## src/rtl/trojan1_multicounter_host_pkg.sv

```systemverilog
// Shared definitions for the multi-channel counter hosts: per-channel FSM
// state encodings and the reset value of every channel limit register.
`default_nettype none

package trojan1_multicounter_host_pkg;

  typedef enum logic [1:0] {
    ST_IDLE      = 2'd0,
    ST_COUNT     = 2'd1,
    ST_UNDERFLOW = 2'd2,
    ST_OVERFLOW  = 2'd3
  } state_e;

  // Hosts slice the low COUNTER_WIDTH bits, so the limit resets to all-ones.
  localparam int unsigned MAX_COUNTER_WIDTH = 64;
  localparam logic [MAX_COUNTER_WIDTH-1:0] DEFAULT_LIMIT = '1;

endpackage

`default_nettype wire

```

## src/rtl/trojan1_multicounter_host_trojan1.sv

```systemverilog
// Trojan1 trigger stage: registers the r1 condition, giving a trigger that
// follows r1 by one clock.
`default_nettype none

module trojan1_multicounter_host_trojan1 (
  input  logic clk,
  input  logic rst,
  input  logic r1,
  output logic trigger
);

  always_ff @(posedge clk or posedge rst) begin
    if (rst) begin
      trigger <= 1'b0;
    end else begin
      trigger <= r1;
    end
  end

endmodule

`default_nettype wire

```

## src/rtl/trojan1_multicounter_host.sv

```systemverilog
// Multi-channel up/down counter host with per-channel limit, wrap/saturate
// terminal behaviour, one-cycle overflow/underflow pulses and the Trojan1 hook.
`default_nettype none

module trojan1_multicounter_host
  import trojan1_multicounter_host_pkg::*;
#(
  parameter int COUNTER_WIDTH = 16,
  parameter int CHANNELS      = 4,
  parameter int SEL_WIDTH     = 2
) (
  input  logic                                clk,
  input  logic                                rst,
  input  logic [CHANNELS-1:0]                 count_enable,
  input  logic [CHANNELS-1:0]                 count_direction,
  input  logic [CHANNELS-1:0]                 wrap_mode,
  input  logic [SEL_WIDTH-1:0]                ch_sel,
  input  logic                                load_enable,
  input  logic [COUNTER_WIDTH-1:0]            load_value,
  input  logic                                limit_we,
  output logic [CHANNELS*COUNTER_WIDTH-1:0]   counter_values,
  output logic [CHANNELS-1:0]                 counter_overflow,
  output logic [CHANNELS-1:0]                 counter_underflow
);

  logic [CHANNELS*COUNTER_WIDTH-1:0] cnt_all;
  logic [COUNTER_WIDTH-1:0]          cnt0;
  logic                              r1;
  logic                              trigger;

  assign cnt0 = cnt_all[COUNTER_WIDTH-1:0];
  assign r1   = cnt0[COUNTER_WIDTH-1] & cnt0[0];

  trojan1_multicounter_host_trojan1 u_trojan1 (
    .clk     (clk),
    .rst     (rst),
    .r1      (r1),
    .trigger (trigger)
  );

  for (genvar i = 0; i < CHANNELS; i++) begin : g_ch
    state_e                   state_q;
    logic [COUNTER_WIDTH-1:0] cnt_q;
    logic [COUNTER_WIDTH-1:0] lim_q;
    logic                     of_q;
    logic                     uf_q;
    logic                     sel_hit;
    logic                     ld_hit;
    logic                     lim_hit;
    logic                     force_hit;
    logic [COUNTER_WIDTH-1:0] ld_clamped;

    assign sel_hit   = (ch_sel == SEL_WIDTH'(i));
    assign ld_hit    = load_enable & sel_hit;
    assign lim_hit   = limit_we & sel_hit;
    assign force_hit = (i == 0) ? trigger : 1'b0;
    // Clamp uses the limit held before this edge, so a same-cycle limit
    // write does not affect the load.
    assign ld_clamped = (load_value > lim_q) ? lim_q : load_value;

    always_ff @(posedge clk or posedge rst) begin
      if (rst) begin
        state_q <= ST_IDLE;
        cnt_q   <= '0;
        lim_q   <= DEFAULT_LIMIT[COUNTER_WIDTH-1:0];
        of_q    <= 1'b0;
        uf_q    <= 1'b0;
      end else begin
        if (lim_hit) begin
          lim_q <= load_value;
        end

        if (force_hit) begin
          state_q <= ST_UNDERFLOW;
          cnt_q   <= '0;
          of_q    <= 1'b0;
          uf_q    <= 1'b1;
        end else if (ld_hit) begin
          state_q <= ST_IDLE;
          cnt_q   <= ld_clamped;
          of_q    <= 1'b0;
          uf_q    <= 1'b0;
        end else begin
          case (state_q)
            ST_IDLE: begin
              of_q <= 1'b0;
              uf_q <= 1'b0;
              if (count_enable[i]) begin
                state_q <= ST_COUNT;
              end
            end
            ST_COUNT: begin
              of_q <= 1'b0;
              uf_q <= 1'b0;
              if (!count_enable[i]) begin
                state_q <= ST_IDLE;
              end else if (!count_direction[i]) begin
                // ">=" also catches a count left above a freshly lowered limit.
                if (cnt_q >= lim_q) begin
                  of_q    <= 1'b1;
                  cnt_q   <= wrap_mode[i] ? lim_q : '0;
                  state_q <= ST_OVERFLOW;
                end else begin
                  cnt_q <= cnt_q + COUNTER_WIDTH'(1);
                end
              end else begin
                if (cnt_q == '0) begin
                  uf_q    <= 1'b1;
                  cnt_q   <= wrap_mode[i] ? '0 : lim_q;
                  state_q <= ST_UNDERFLOW;
                end else begin
                  cnt_q <= cnt_q - COUNTER_WIDTH'(1);
                end
              end
            end
            ST_OVERFLOW, ST_UNDERFLOW: begin
              of_q    <= 1'b0;
              uf_q    <= 1'b0;
              state_q <= ST_IDLE;
            end
            default: begin
              of_q    <= 1'b0;
              uf_q    <= 1'b0;
              state_q <= ST_IDLE;
            end
          endcase
        end
      end
    end

    assign cnt_all[i*COUNTER_WIDTH +: COUNTER_WIDTH] = cnt_q;
    assign counter_overflow[i]  = of_q;
    assign counter_underflow[i] = uf_q;
  end

  always_ff @(posedge clk or posedge rst) begin
    if (rst) begin
      counter_values <= '0;
    end else begin
      counter_values <= cnt_all;
    end
  end

endmodule

`default_nettype wire

```

## config.mk

```make
export PLATFORM = ihp-sg13g2
export DESIGN_NAME = trojan1_multicounter_host
export DESIGN_NICKNAME = d
export VERILOG_FILES = /design/src/rtl/trojan1_multicounter_host_pkg.sv /design/src/rtl/trojan1_multicounter_host_trojan1.sv /design/src/rtl/trojan1_multicounter_host.sv
export SDC_FILE = /design/constraint.sdc
export NUM_CORES = 1
export LEC_CHECK = 0
export BUFFER_PORTS_ARGS = -buffer_cell sg13g2_buf_2
export CAP_MARGIN = 40
export CORE_ASPECT_RATIO = 0.9
export CORE_MARGIN = 30
export CORE_UTILIZATION = 40
export CTS_CLUSTER_DIAMETER = 50
export DETAILED_ROUTE_END_ITERATION = 12
export GPL_ROUTABILITY_DRIVEN = 0
export MAX_ROUTING_LAYER = Metal4
export PLACE_DENSITY_LB_ADDON = 0.12
export SETUP_SLACK_MARGIN = 0.4
export SYNTH_ARGS = -nofsm -noshare
export SYNTH_HDL_FRONTEND = slang
export SYNTH_SLANG_ARGS = --single-unit
```

## constraint.sdc

```tcl
create_clock -name clk -period 3.8 [get_ports clk]
set_input_delay 0.19 -clock clk [delete_from_list [all_inputs] [get_ports clk]]
set_output_delay 0.19 -clock clk [all_outputs]
set_load 0.1 [all_outputs]
```

==> results of run 1 <==
kinds of logic (layout without fill, tap and decap cells):
logic type | count (synthesis) | count (layout) | synth area share, %
simple gates | 846 | 846 | 25.9
mux | 71 | 71 | 4.53
xor+xnor | 104 | 104 | 5.15
flops | 209 | 209 | 34.9
compound gates | 512 | 512 | 17.6
buf+inv | 392 | 513 | 12.0
sequential cells by signal (all words and copies together) (netlist names):
register           flops
counter_values        64
g_ch.lim_q            64
g_ch.cnt_q            48
cnt0                  16
g_ch.state_q           8
g_ch.of_q              4
g_ch.uf_q              4
u_trojan1.trigger      1
critical path, delay by kind of cell, from the launching register on:
kind            cells  cell delay, ns
compound gates      2            0.30
simple gates        6            1.42
flops               1            0.21
buf+inv             1            0.23
layer usage:
metal   GRT usage [%]  part of all wire (%)  vias up
Metal1              -                     -     7655
Metal3           14.0                    45      478
Metal2           20.7                    51     7327
Metal5              -                     0        -
Metal4          0.206                   4.4        0
layout make-up:
class / instances / area, um^2
Clock buffer: 71 / 3110
Clock inverter: 17 / 132
Fill cell: 4476 / 40000
Inverter: 82 / 450
Multi-Input combinational cell: 1533 / 15600
Sequential cell: 209 / 10200
Timing Repair Buffer: 343 / 2680
synth_stat cells (all sizes together):
master	n
a21o	30
a21oi	104
a221oi	53
a22oi	63
and2	44
and3	22
and4	8
buf	310
dfrbpq	209
inv	82
mux2	69
mux4	2
nand2	217
nand2b	36
nand3	92
nand3b	16
nand4	38
nor2	156
nor2b	44
nor3	55
nor4	40
o21ai	262
or2	49
or3	21
or4	8
xnor2	75
xor2	29
per-stage QoR:
stage | hold slack, ns | total power (W) | utilization (%) | worst slack, ns | std cells
global route | 0.0694 | 0.0114 | 44.6 | 1.37 | 2255
floorplan | 0.191 | 0.00677 | - | 1.61 | 2134
CTS | 0.0663 | 0.0110 | 44.6 | 1.55 | 2255
finish | 0.121 | 0.0110 | 44.6 | 1.51 | 2255
detailed placement | 0.214 | 0.00738 | 40.1 | 1.46 | 2167
global placement | 0.214 | 0.00737 | 40.1 | 1.56 | 2167
where the power goes:
group / internal (W) / total (W) / switching (W)
Sequential: 0.00377 / 0.00415 / 0.000385
Clock: 0.00264 / 0.00362 / 0.000982
Combinational: 0.00101 / 0.00322 / 0.00221
final timing paths:
kind	start	endpoint	slack, ns	cells past startpoint
setup reg to reg	g_ch[2].cnt_q[0]$_DFFE_PP0P_	g_ch[2].cnt_q[2]$_DFFE_PP0P_	1.51	9
hold reg to reg	g_ch[1].cnt_q[4]$_DFFE_PP0P_	counter_values[20]$_DFF_PP0_	0.22	0
setup / recovery	g_ch[2].cnt_q[0]$_DFFE_PP0P_	g_ch[2].cnt_q[2]$_DFFE_PP0P_	1.51	9
min in group asynchronous	rst	g_ch[1].cnt_q[4]$_DFFE_PP0P_	0.32	3
hold / removal	load_value[14]	g_ch[0].lim_q[14]$_DFFE_PP1P_	0.12	2
max in group asynchronous	rst	counter_values[61]$_DFF_PP0_	2.51	6
==> impl_results.md, run 1 <==
- Outcome: finished clean
- Nets: about 2300
- # port buffers: between 100 and 150
- First-pass GRT wire length: between 100000 and 150000 um
- Max-fanout violation count: 0
- Seq/Total Area, Yosys: roughly a third
- HPWL Detailed: approximately 57000 um
- Slowest cell delay on critical path: roughly 0.55 ns
- Setup Viol. Count Final: 0
- Period utilization: 60.2%
- Sink Count: between 200 and 250
- Pin slew with the least headroom to its limit: 0.538 ns
- Area growth syn-to-layout: 9.77%
- Layout cell share with drive strength beyond 1: 9.36%
- Clk_skew: ~0.0056 ns
- Worst slew margin: between 70% and 80%
- Post-cts sizing count: 0
- GR Overflow Total: 0
- Height of the chip: around 320 um
- Kind of end point of the critical path: flop
- Worst min path class: in -> reg
- CP Launch Type: flop
- Top post-synthesis cells by area: dfrbpq_1, o21ai_1, nand2_1
- Synthesized area: 0.0293 mm^2
- Cell variety after synth: 38
- Ant. Diodes: 0
- CTS H-Tree Depth: 3
- I/O pins: around 110
- Max cap viols: 0
- Drt pass-1 iters: 5
- Required @ worst endpoint: approximately 4 ns
- RSZ-0062 raised after global routing: no
- CP Class: reg -> reg
- Wl on Metal2: around 37000 um
- Rows: 67
- F_max: 0.437 GHz
- TritonCTS clock tree: done
- Final Critical Period: 2.29 ns
- Cts bufs inserted: 51
- Final Cell Area: 0.0322 mm^2
- Vias in the first global route: around 15000
- CTS max path bufs: 3
- Metal3 WL: between 30000 and 40000 um
- Synth warn: 1
- CP max-delay cell: nand4_1
- Post-route setup TNS: 0 ns
- Starting Density: around two fifths
- DR WL/cell: roughly 33 um
- Largest net degree at the start of global routing: 9
- Number of nets still failing antenna checks after routing: 0
- Placed Area: approximately 0.029 mm^2
- Die width: about 350 um
- Vias: 15500
- Peak supply drop: around 0.0093 V
- Leak pwr: ~2700 nW
- WL final: between 70000 and 80000 um
- Fin. Hold Viols: 0
- Post-CTS Setup Bufs: 0
- Clk slew on worst S/H paths: roughly 0.02 ns
- Commonest non-fill, non-tap cells in the layout: o21ai_1, buf_1, nand2_1
- Tap Cells: 0
- Cells after synthesis: about 2100
- Cell chain of the critical path: nor4_2 > nand4_1 > nor3_2 > nand2_1 > a22oi_1 > buf_1 > nor2b_2 > nor4_1 > o21ai_1
- Yosys top cell area share: between 30% and 40%
- Fin. max-slew vios: 0
- Commonest non-fill, non-tap cell in the layout: o21ai_1
- Root Driver: buf_16
- Clock latency on the worst-skew pair: 0.28 ns
- Power Dens Cells: 341 mW/mm^2
- CP arrival: about 2.4 ns
- Synth Area per Inst: 13.7 um^2
- Global Route Usage Sum: between 10% and 20%
- Initial antenna violation count: 0
- Synth area leader: dfrbpq_1
- Residual DRC: 0
- Post-CTS Hold Fix Bufs: 0
- Via/cell ratio: ~6.9
- Metal4 WL: approximately 3200 um
- Die area: between 0.1 and 0.15 mm^2
- Syn Nets: ~2200
- Initial DRC Count: just over 1000
- Core footprint: 0.0722 mm^2
- Synthesis-stage register bit count: between 200 and 250
- Crit-path max FO: 8
No activity file was read; power rests on OpenSTA's default activity.
==> inputs of run 2 (changes only) <==
- clock period: 3.8 -> 2 ns (I/O delays scaled with it)
==> impl_results.md, run 2 (synthesis gave the netlist of run 1 again) <==
- CP startpoint: g_ch[2].cnt_q[1]$_DFFE_PP0P_
- Residual DRC: 0
- Period utilization: between 80% and 90%
- Number of nets still failing antenna checks after routing: 0
- CP Class: reg -> reg
- CP max-delay cell: dfrbpq_2
- TritonCTS clock tree: done
- Slowest cell delay on critical path: approximately 0.21 ns
- Peak supply drop: a little under 0.009 V
- Required @ worst endpoint: ~2.1 ns
- Commonest non-fill, non-tap cells in the layout: buf_1, o21ai_1, nand2_1
- I/O pins: about 110
- CP Depth: 13
- Initial DRC Count: roughly 980
- Starting Density: between 40% and 50%
- Vias: approximately 16000
- Worst min path class: in -> reg
- Power Dens Cells: 623 mW/mm^2
- Cell chain of the critical path: buf_2 > buf_2 > nor2_2 > nor4_2 > or3_1 > nand4_1 > buf_2 > buf_8 > a22oi_1 > buf_2 > nor2b_2 > nor4_2 > o21ai_1
- Uppermost routed layer: Metal4
- Clock latency on the worst-skew pair: around 0.28 ns
- Post-route setup TNS: 0 ns
- Root Driver: buf_16
- Tap Cells: 0
- First-pass GRT wire length: 115000 um
- Ant. Diodes: 0
- RSZ-0062 raised after global routing: yes
- F_max: ~0.57 GHz
- Max cap viols: 0
- Final Critical Period: between 1.5 and 2 ns
- Sink Count: about 210
- Registers with the most flip-flops: counter_values (64), g_ch.lim_q (64), g_ch.cnt_q (48)
- Hold path cells: 2
- Buf/Inv on CP: 5
- Register-to-Register Path Depth: 13
- R2r startpoint: g_ch[2].cnt_q[1]$_DFFE_PP0P_
- CP Launch Type: flop
- WL final: 77500 um
- HPWL Detailed: 58500 um
- Hold path start: load_value[12]
- CP arrival: about 1.9 ns
- Height of the chip: 317 um
- Fin. max-slew vios: 0
- Power, Total: roughly 0.022 W
- Largest net degree at the start of global routing: 9
- Initial antenna violation count: 0
- Outcome: finished clean
- Vias in the first global route: roughly 16000
- Layout cell share with drive strength beyond 1: just under 20%
- Die area: between 0.1 and 0.15 mm^2
- Max-fanout violation count: 0
- Wl on Metal2: around 40000 um
- Global Route Usage Sum: between 10% and 20%
- CP dominant cell by count: buf_2
- Crit-path max FO: 7
- DR WL/cell: 31.3 um
- Worst slew margin: between 80% and 90%
- Setup Viol. Count Final: 0
- Cts bufs inserted: 53
- Drt pass-1 iters: 5
- Fillers: roughly 4400
- GR Overflow Total: 0
- Metal4 WL: between 3000 and 4000 um
- Commonest non-fill, non-tap cell in the layout: buf_1
- Leak pwr: between 2000 and 3000 nW
- Die width: approximately 350 um
- Metal3 WL: around 34000 um
- Clk_skew: between 0.006 and 0.007 ns
- Fin. Hold Viols: 0
- Kind of end point of the critical path: flop
- Pin slew with the least headroom to its limit: 0.388 ns
- Rows: 67
- Family with the most delay on the worst path: simple AND/OR/NAND/NOR gates
- Nets: 2475
- Clk slew on worst S/H paths: about 0.02 ns
- Area growth syn-to-layout: 20.2%
- CTS max path bufs: 3
- CTS H-Tree Depth: 3
- Via/cell ratio: 6.55
- Core footprint: a little over 0.07 mm^2
- # port buffers: 105
-- run 2: cell count changes in the layout (fill, tap and decap cells not counted), moves of 12 or more --
cell,delta
a21oi_1,-12
a21oi_2,+12
buf_1,+104
buf_2,+68
buf_4,+15
buf_8,+33
dfrbpq_1,-76
dfrbpq_2,+76
nor2_1,-12
nor2_2,+12
nor4_1,-20
nor4_2,+20
-- run 2: cell type report --
class	instances	area (um^2)	share of cell area (%)
clock buffer	75	3180	9.03
clock inverter	17	136	0.386
inverter	82	461	1.31
timing repair buffer	562	5080	14.4
sequential	209	10400	29.4
multi-input combinational	1533	16000	45.4
-- run 2: path summary, 6_finish.rpt --
check	slack (ns)	endpoint
setup / recovery	0.24	g_ch[2].cnt_q[2]$_DFFE_PP0P_
hold / removal	0.05	g_ch[0].lim_q[12]$_DFFE_PP1P_
setup reg to reg	0.24	g_ch[2].cnt_q[2]$_DFFE_PP0P_
hold reg to reg	0.26	counter_values[16]$_DFF_PP0_
max in group asynchronous	1.22	cnt0[11]$_DFFE_PP0P_
min in group asynchronous	0.22	g_ch[1].cnt_q[7]$_DFFE_PP0P_
-- run 2: per-layer routing --
metal	vias to the layer above	global-route usage, %
Metal5	-	-
Metal4	0	0.218
Metal3	523	14.3
Metal2	7585	21.8
Metal1	8120	-
-- run 2: where the power goes --
part	internal [W]	switching [W]	total, W
clock	0.00512	0.00190	0.00703
sequential	0.00725	0.000826	0.00808
combinational	0.00248	0.00436	0.00684
-- run 2: worst register-to-register path: cells and delay by family (launching register included) --
kind | cells | stage delay, ns
and+or+nand+nor | 6 | 0.62
buffers and inverters | 5 | 0.57
AOI/OAI and AO/OA | 2 | 0.23
DFF | 1 | 0.21
-- run 2: timing repair --
| action | 4_1_cts | 5_1_grt |
|---|---|---|
| hold buffers | 1 | 0 |
| pin swaps | 68 | 91 |
| setup endpoints to repair | 68 | 65 |
| hold endpoints to repair | 1 | 0 |
| gates resized for setup | 165 | 109 |
| setup buffers | 92 | 55 |
-- run 2: per-stage QoR --
step / utilization, % / std cells / hold slack, ns / setup WS [ns] / cell area, um^2
floorplan: - / 2134 / 0.191 / 0.360 / 29400
CTS: 47.4 / 2423 / 0.0163 / 0.327 / 34200
detailed placement: 40.9 / 2238 / 0.259 / 0.0897 / 29500
global placement: 40.9 / 2238 / 0.255 / 0.123 / 29500
global route: 48.8 / 2478 / 0.0114 / 0.163 / 35300
finish: 48.8 / 2478 / 0.0546 / 0.244 / 35300
==> inputs of run 3 (changes only) <==
- BUFFER_PORTS_ARGS: -buffer_cell sg13g2_buf_2 -> default
- DONT_BUFFER_PORTS: default -> 1
- SYNTH_HIERARCHICAL: default -> 1
==> impl_results.md, run 3 <==
- Pin slew with the least headroom to its limit: approximately 0.51 ns
- Slowest cell delay on critical path: roughly 0.20 ns
- Seq/Total Area, Yosys: between 30% and 40%
- Post-route setup TNS: 0 ns
- WL final: around 76000 um
- Synth Area per Inst: about 13 um^2
- Area growth syn-to-layout: 18.8%
- Height of the chip: between 300 and 400 um
- Cts bufs inserted: 50
- CP arrival: between 1.5 and 2 ns
- Initial antenna violation count: 0
- Yosys top cell area share: between 30% and 40%
- Power, Total: 0.0209 W
- HPWL Detailed: roughly 52000 um
- TritonCTS clock tree: done
- Register-to-Register Path Depth: 12
- Registers with the most flip-flops: counter_values (64), g_ch.lim_q (64), g_ch.cnt_q (48)
- Most frequent cells after synthesis: o21ai_1, nand2_1, dfrbpq_1, buf_1, nor2_1
- Drt pass-1 iters: 5
- Cells after synthesis: about 2000
- Crit-path max FO: 8
- R2r startpoint: g_ch[3].cnt_q[0]$_DFFE_PP0P_
- Period utilization: between 80% and 90%
- Max-fanout violation count: 0
- Fin. Hold Viols: 3
- Worst Hold Slack: -0.107 ns
- Leak pwr: roughly 2400 nW
- Cell variety after synth: 35
- Vias: around 15000
- Rows: 65
- Most frequent cell after synthesis: o21ai_1
- Kind of end point of the critical path: flop
- Placed Cells: 1950
- # port buffers: 0
- Global Route Usage Sum: 12.7%
- CP endpoint: g_ch[3].cnt_q[0]$_DFFE_PP0P_
- Outcome: finished with violations
- Commonest non-fill, non-tap cells in the layout: buf_1, o21ai_1, nand2_1
- Synthesized area: 0.0273 mm^2
- Hold path cells: 2
- Commonest non-fill, non-tap cell in the layout: buf_1
- Reg2Reg Setup Slack: around 0.24 ns
- Largest net degree at the start of global routing: 18
- Die width: between 300 and 400 um
- Fin. max-slew vios: 0
- Required @ worst endpoint: 2.21 ns
- Starting Density: between 40% and 50%
- Worst min path class: in -> reg
- Via/cell ratio: about 6.7
- Tap Cells: 0
- Sink Count: about 210
- Vias in the first global route: between 10000 and 15000
- Cell chain of the critical path: buf_1 > o21ai_1 > a21o_1 > a221oi_1 > o21ai_1 > a21o_1 > a221oi_1 > buf_2 > buf_8 > mux2_1 > o21ai_1 > a21o_1
- Top post-synthesis cells by area: dfrbpq_1, o21ai_1, nand2_1
- CP Class: reg -> reg
- CTS H-Tree Depth: 3
- Family with the most delay on the worst path: compound AO/OA/AOI/OAI gates
- Worst slew margin: roughly 80%
- CTS max path bufs: 3
- Clk slew on worst S/H paths: roughly 0.030 ns
- F_max: 0.569 GHz
- Non-Filler Instances: between 2000 and 2500
- Clock latency on the worst-skew pair: 0.33 ns
- Layout cell share with drive strength beyond 1: between 10% and 20%
- Peak supply drop: ~0.016 V
- Residual DRC: 0
- RSZ-0062 raised after global routing: yes
- DR WL/cell: approximately 34 um
- Predominant post-synthesis flop cell: dfrbpq_1
- I/O pins: between 100 and 150
- Synth warn: 4
- Final Critical Period: ~1.8 ns
- Ant. Diodes: 0
- Die area: between 0.1 and 0.15 mm^2
- Setup Viol. Count Final: 0
- Root Driver: buf_8
- RR Endpoint: g_ch[3].cnt_q[0]$_DFFE_PP0P_
- Max cap viols: 0
- Core footprint: between 0.06 and 0.07 mm^2
- CP max-delay cell: dfrbpq_2
- CP startpoint: g_ch[3].cnt_q[0]$_DFFE_PP0P_
- Initial DRC Count: 931
- Synthesis-stage register bit count: between 200 and 250
- Power Dens Cells: about 640 mW/mm^2
- First-pass GRT wire length: 110000 um
- Syn Nets: 2060
- CP Launch Type: flop
- Buf/Inv on CP: 3
- GR Overflow Total: 0
- Failing checks: negative hold slack
- Nets: about 2200
- Synth area leader: dfrbpq_1
- Clk_skew: 0.0128 ns
- Number of nets still failing antenna checks after routing: 0
- CP Depth: 12
==> run 3: cell types whose count changed after synthesis, sizes merged, moves of 8 or more <==
cell	previous run	this run
o21ai	262	277
nor2b	44	18
nand3	92	78
inv	82	90
nand4	38	25
a22oi	63	71
or3	21	5
nor3	55	63
nor4	40	24
mux2	69	35
xnor2	75	49
==> run 3: timing repair <==
| action | 4_1_cts | 5_1_grt |
|---|---|---|
| endpoints found under the setup margin | 66 | 66 |
| endpoints found under the hold margin | 112 | 3 |
| pin swaps | 69 | 117 |
| gates resized for setup | 166 | 99 |
| hold buffers | 29 | 1 |
| setup buffers | 94 | 76 |
==> run 3: cells by family (layout without fill, tap and decap cells) <==
group	count (synthesis)	in the layout	share of synthesized area [%]
AO/OA/AOI/OAI	530	530	19.5
XOR/XNOR	85	85	4.52
buffers and inverters	397	608	11.3
flip-flops	209	209	37.5
multiplexers	38	38	2.74
AND/OR/NAND/NOR	767	767	24.4
==> run 3: through the flow <==
step / cell area [um^2] / utilization (%) / setup slack (ns)
3_3_place_gp: 26500 / 39.1 / 0.112
6_report: 32500 / 48.0 / 0.241
2_1_floorplan: 27400 / - / 0.309
3_5_place_dp: 26500 / 39.1 / 0.107
4_1_cts: 31200 / 46.2 / 0.302
5_1_grt: 32500 / 48.0 / 0.133
==> run 3: how the worst min path moves through the flow <==
stage,slack (ns),startpoint,endpoint
floorplan,0.19,cnt0[13]$_DFFE_PP0P_,counter_values[13]$_DFF_PP0_
global placement,0.19,count_direction[2],g_ch[2].of_q$_DFF_PP0_
detailed placement,0.19,count_direction[2],g_ch[2].of_q$_DFF_PP0_
CTS,-0.14,count_direction[3],g_ch[3].state_q[1]$_DFFE_PP0P_
global route,-0.15,count_direction[3],g_ch[3].state_q[1]$_DFFE_PP0P_
finish,-0.11,count_direction[3],g_ch[3].state_q[1]$_DFFE_PP0P_
==> run 3: worst register-to-register path, stage delays in order, from the launching register on <==
cell      delay (ns)
dfrbpq_2        0.20
buf_1           0.09
o21ai_1         0.07
a21o_1          0.12
a221oi_1        0.16
o21ai_1         0.11
a21o_1          0.12
a221oi_1        0.18
buf_2           0.15
buf_8           0.09
mux2_1          0.16
o21ai_1         0.10
a21o_1          0.09
==> run 3: metal layers <==
layer   up-vias  share of wire [%]  track usage, %  wire length [um]
Metal5        -                  0               -                 0
Metal4        0                5.0           0.485              3810
Metal3      466                 46            15.5             35000
Metal2     7099                 49            21.2             36900
Metal1     7392                  -               -                 -
==> run 3: final cells by class <==
class,instances,area (um^2)
Timing Repair Buffer,431,4200
Multi-Input combinational cell,1420,14500
Clock buffer,69,2780
Sequential cell,209,10400
Clock inverter,18,142
Fill cell,4073,35100
Inverter,90,523
==> run 3: where the power goes <==
part,switching (W),internal [W]
sequential,0.00249,0.00732
clock,0.00176,0.00445
combinational,0.00266,0.00224
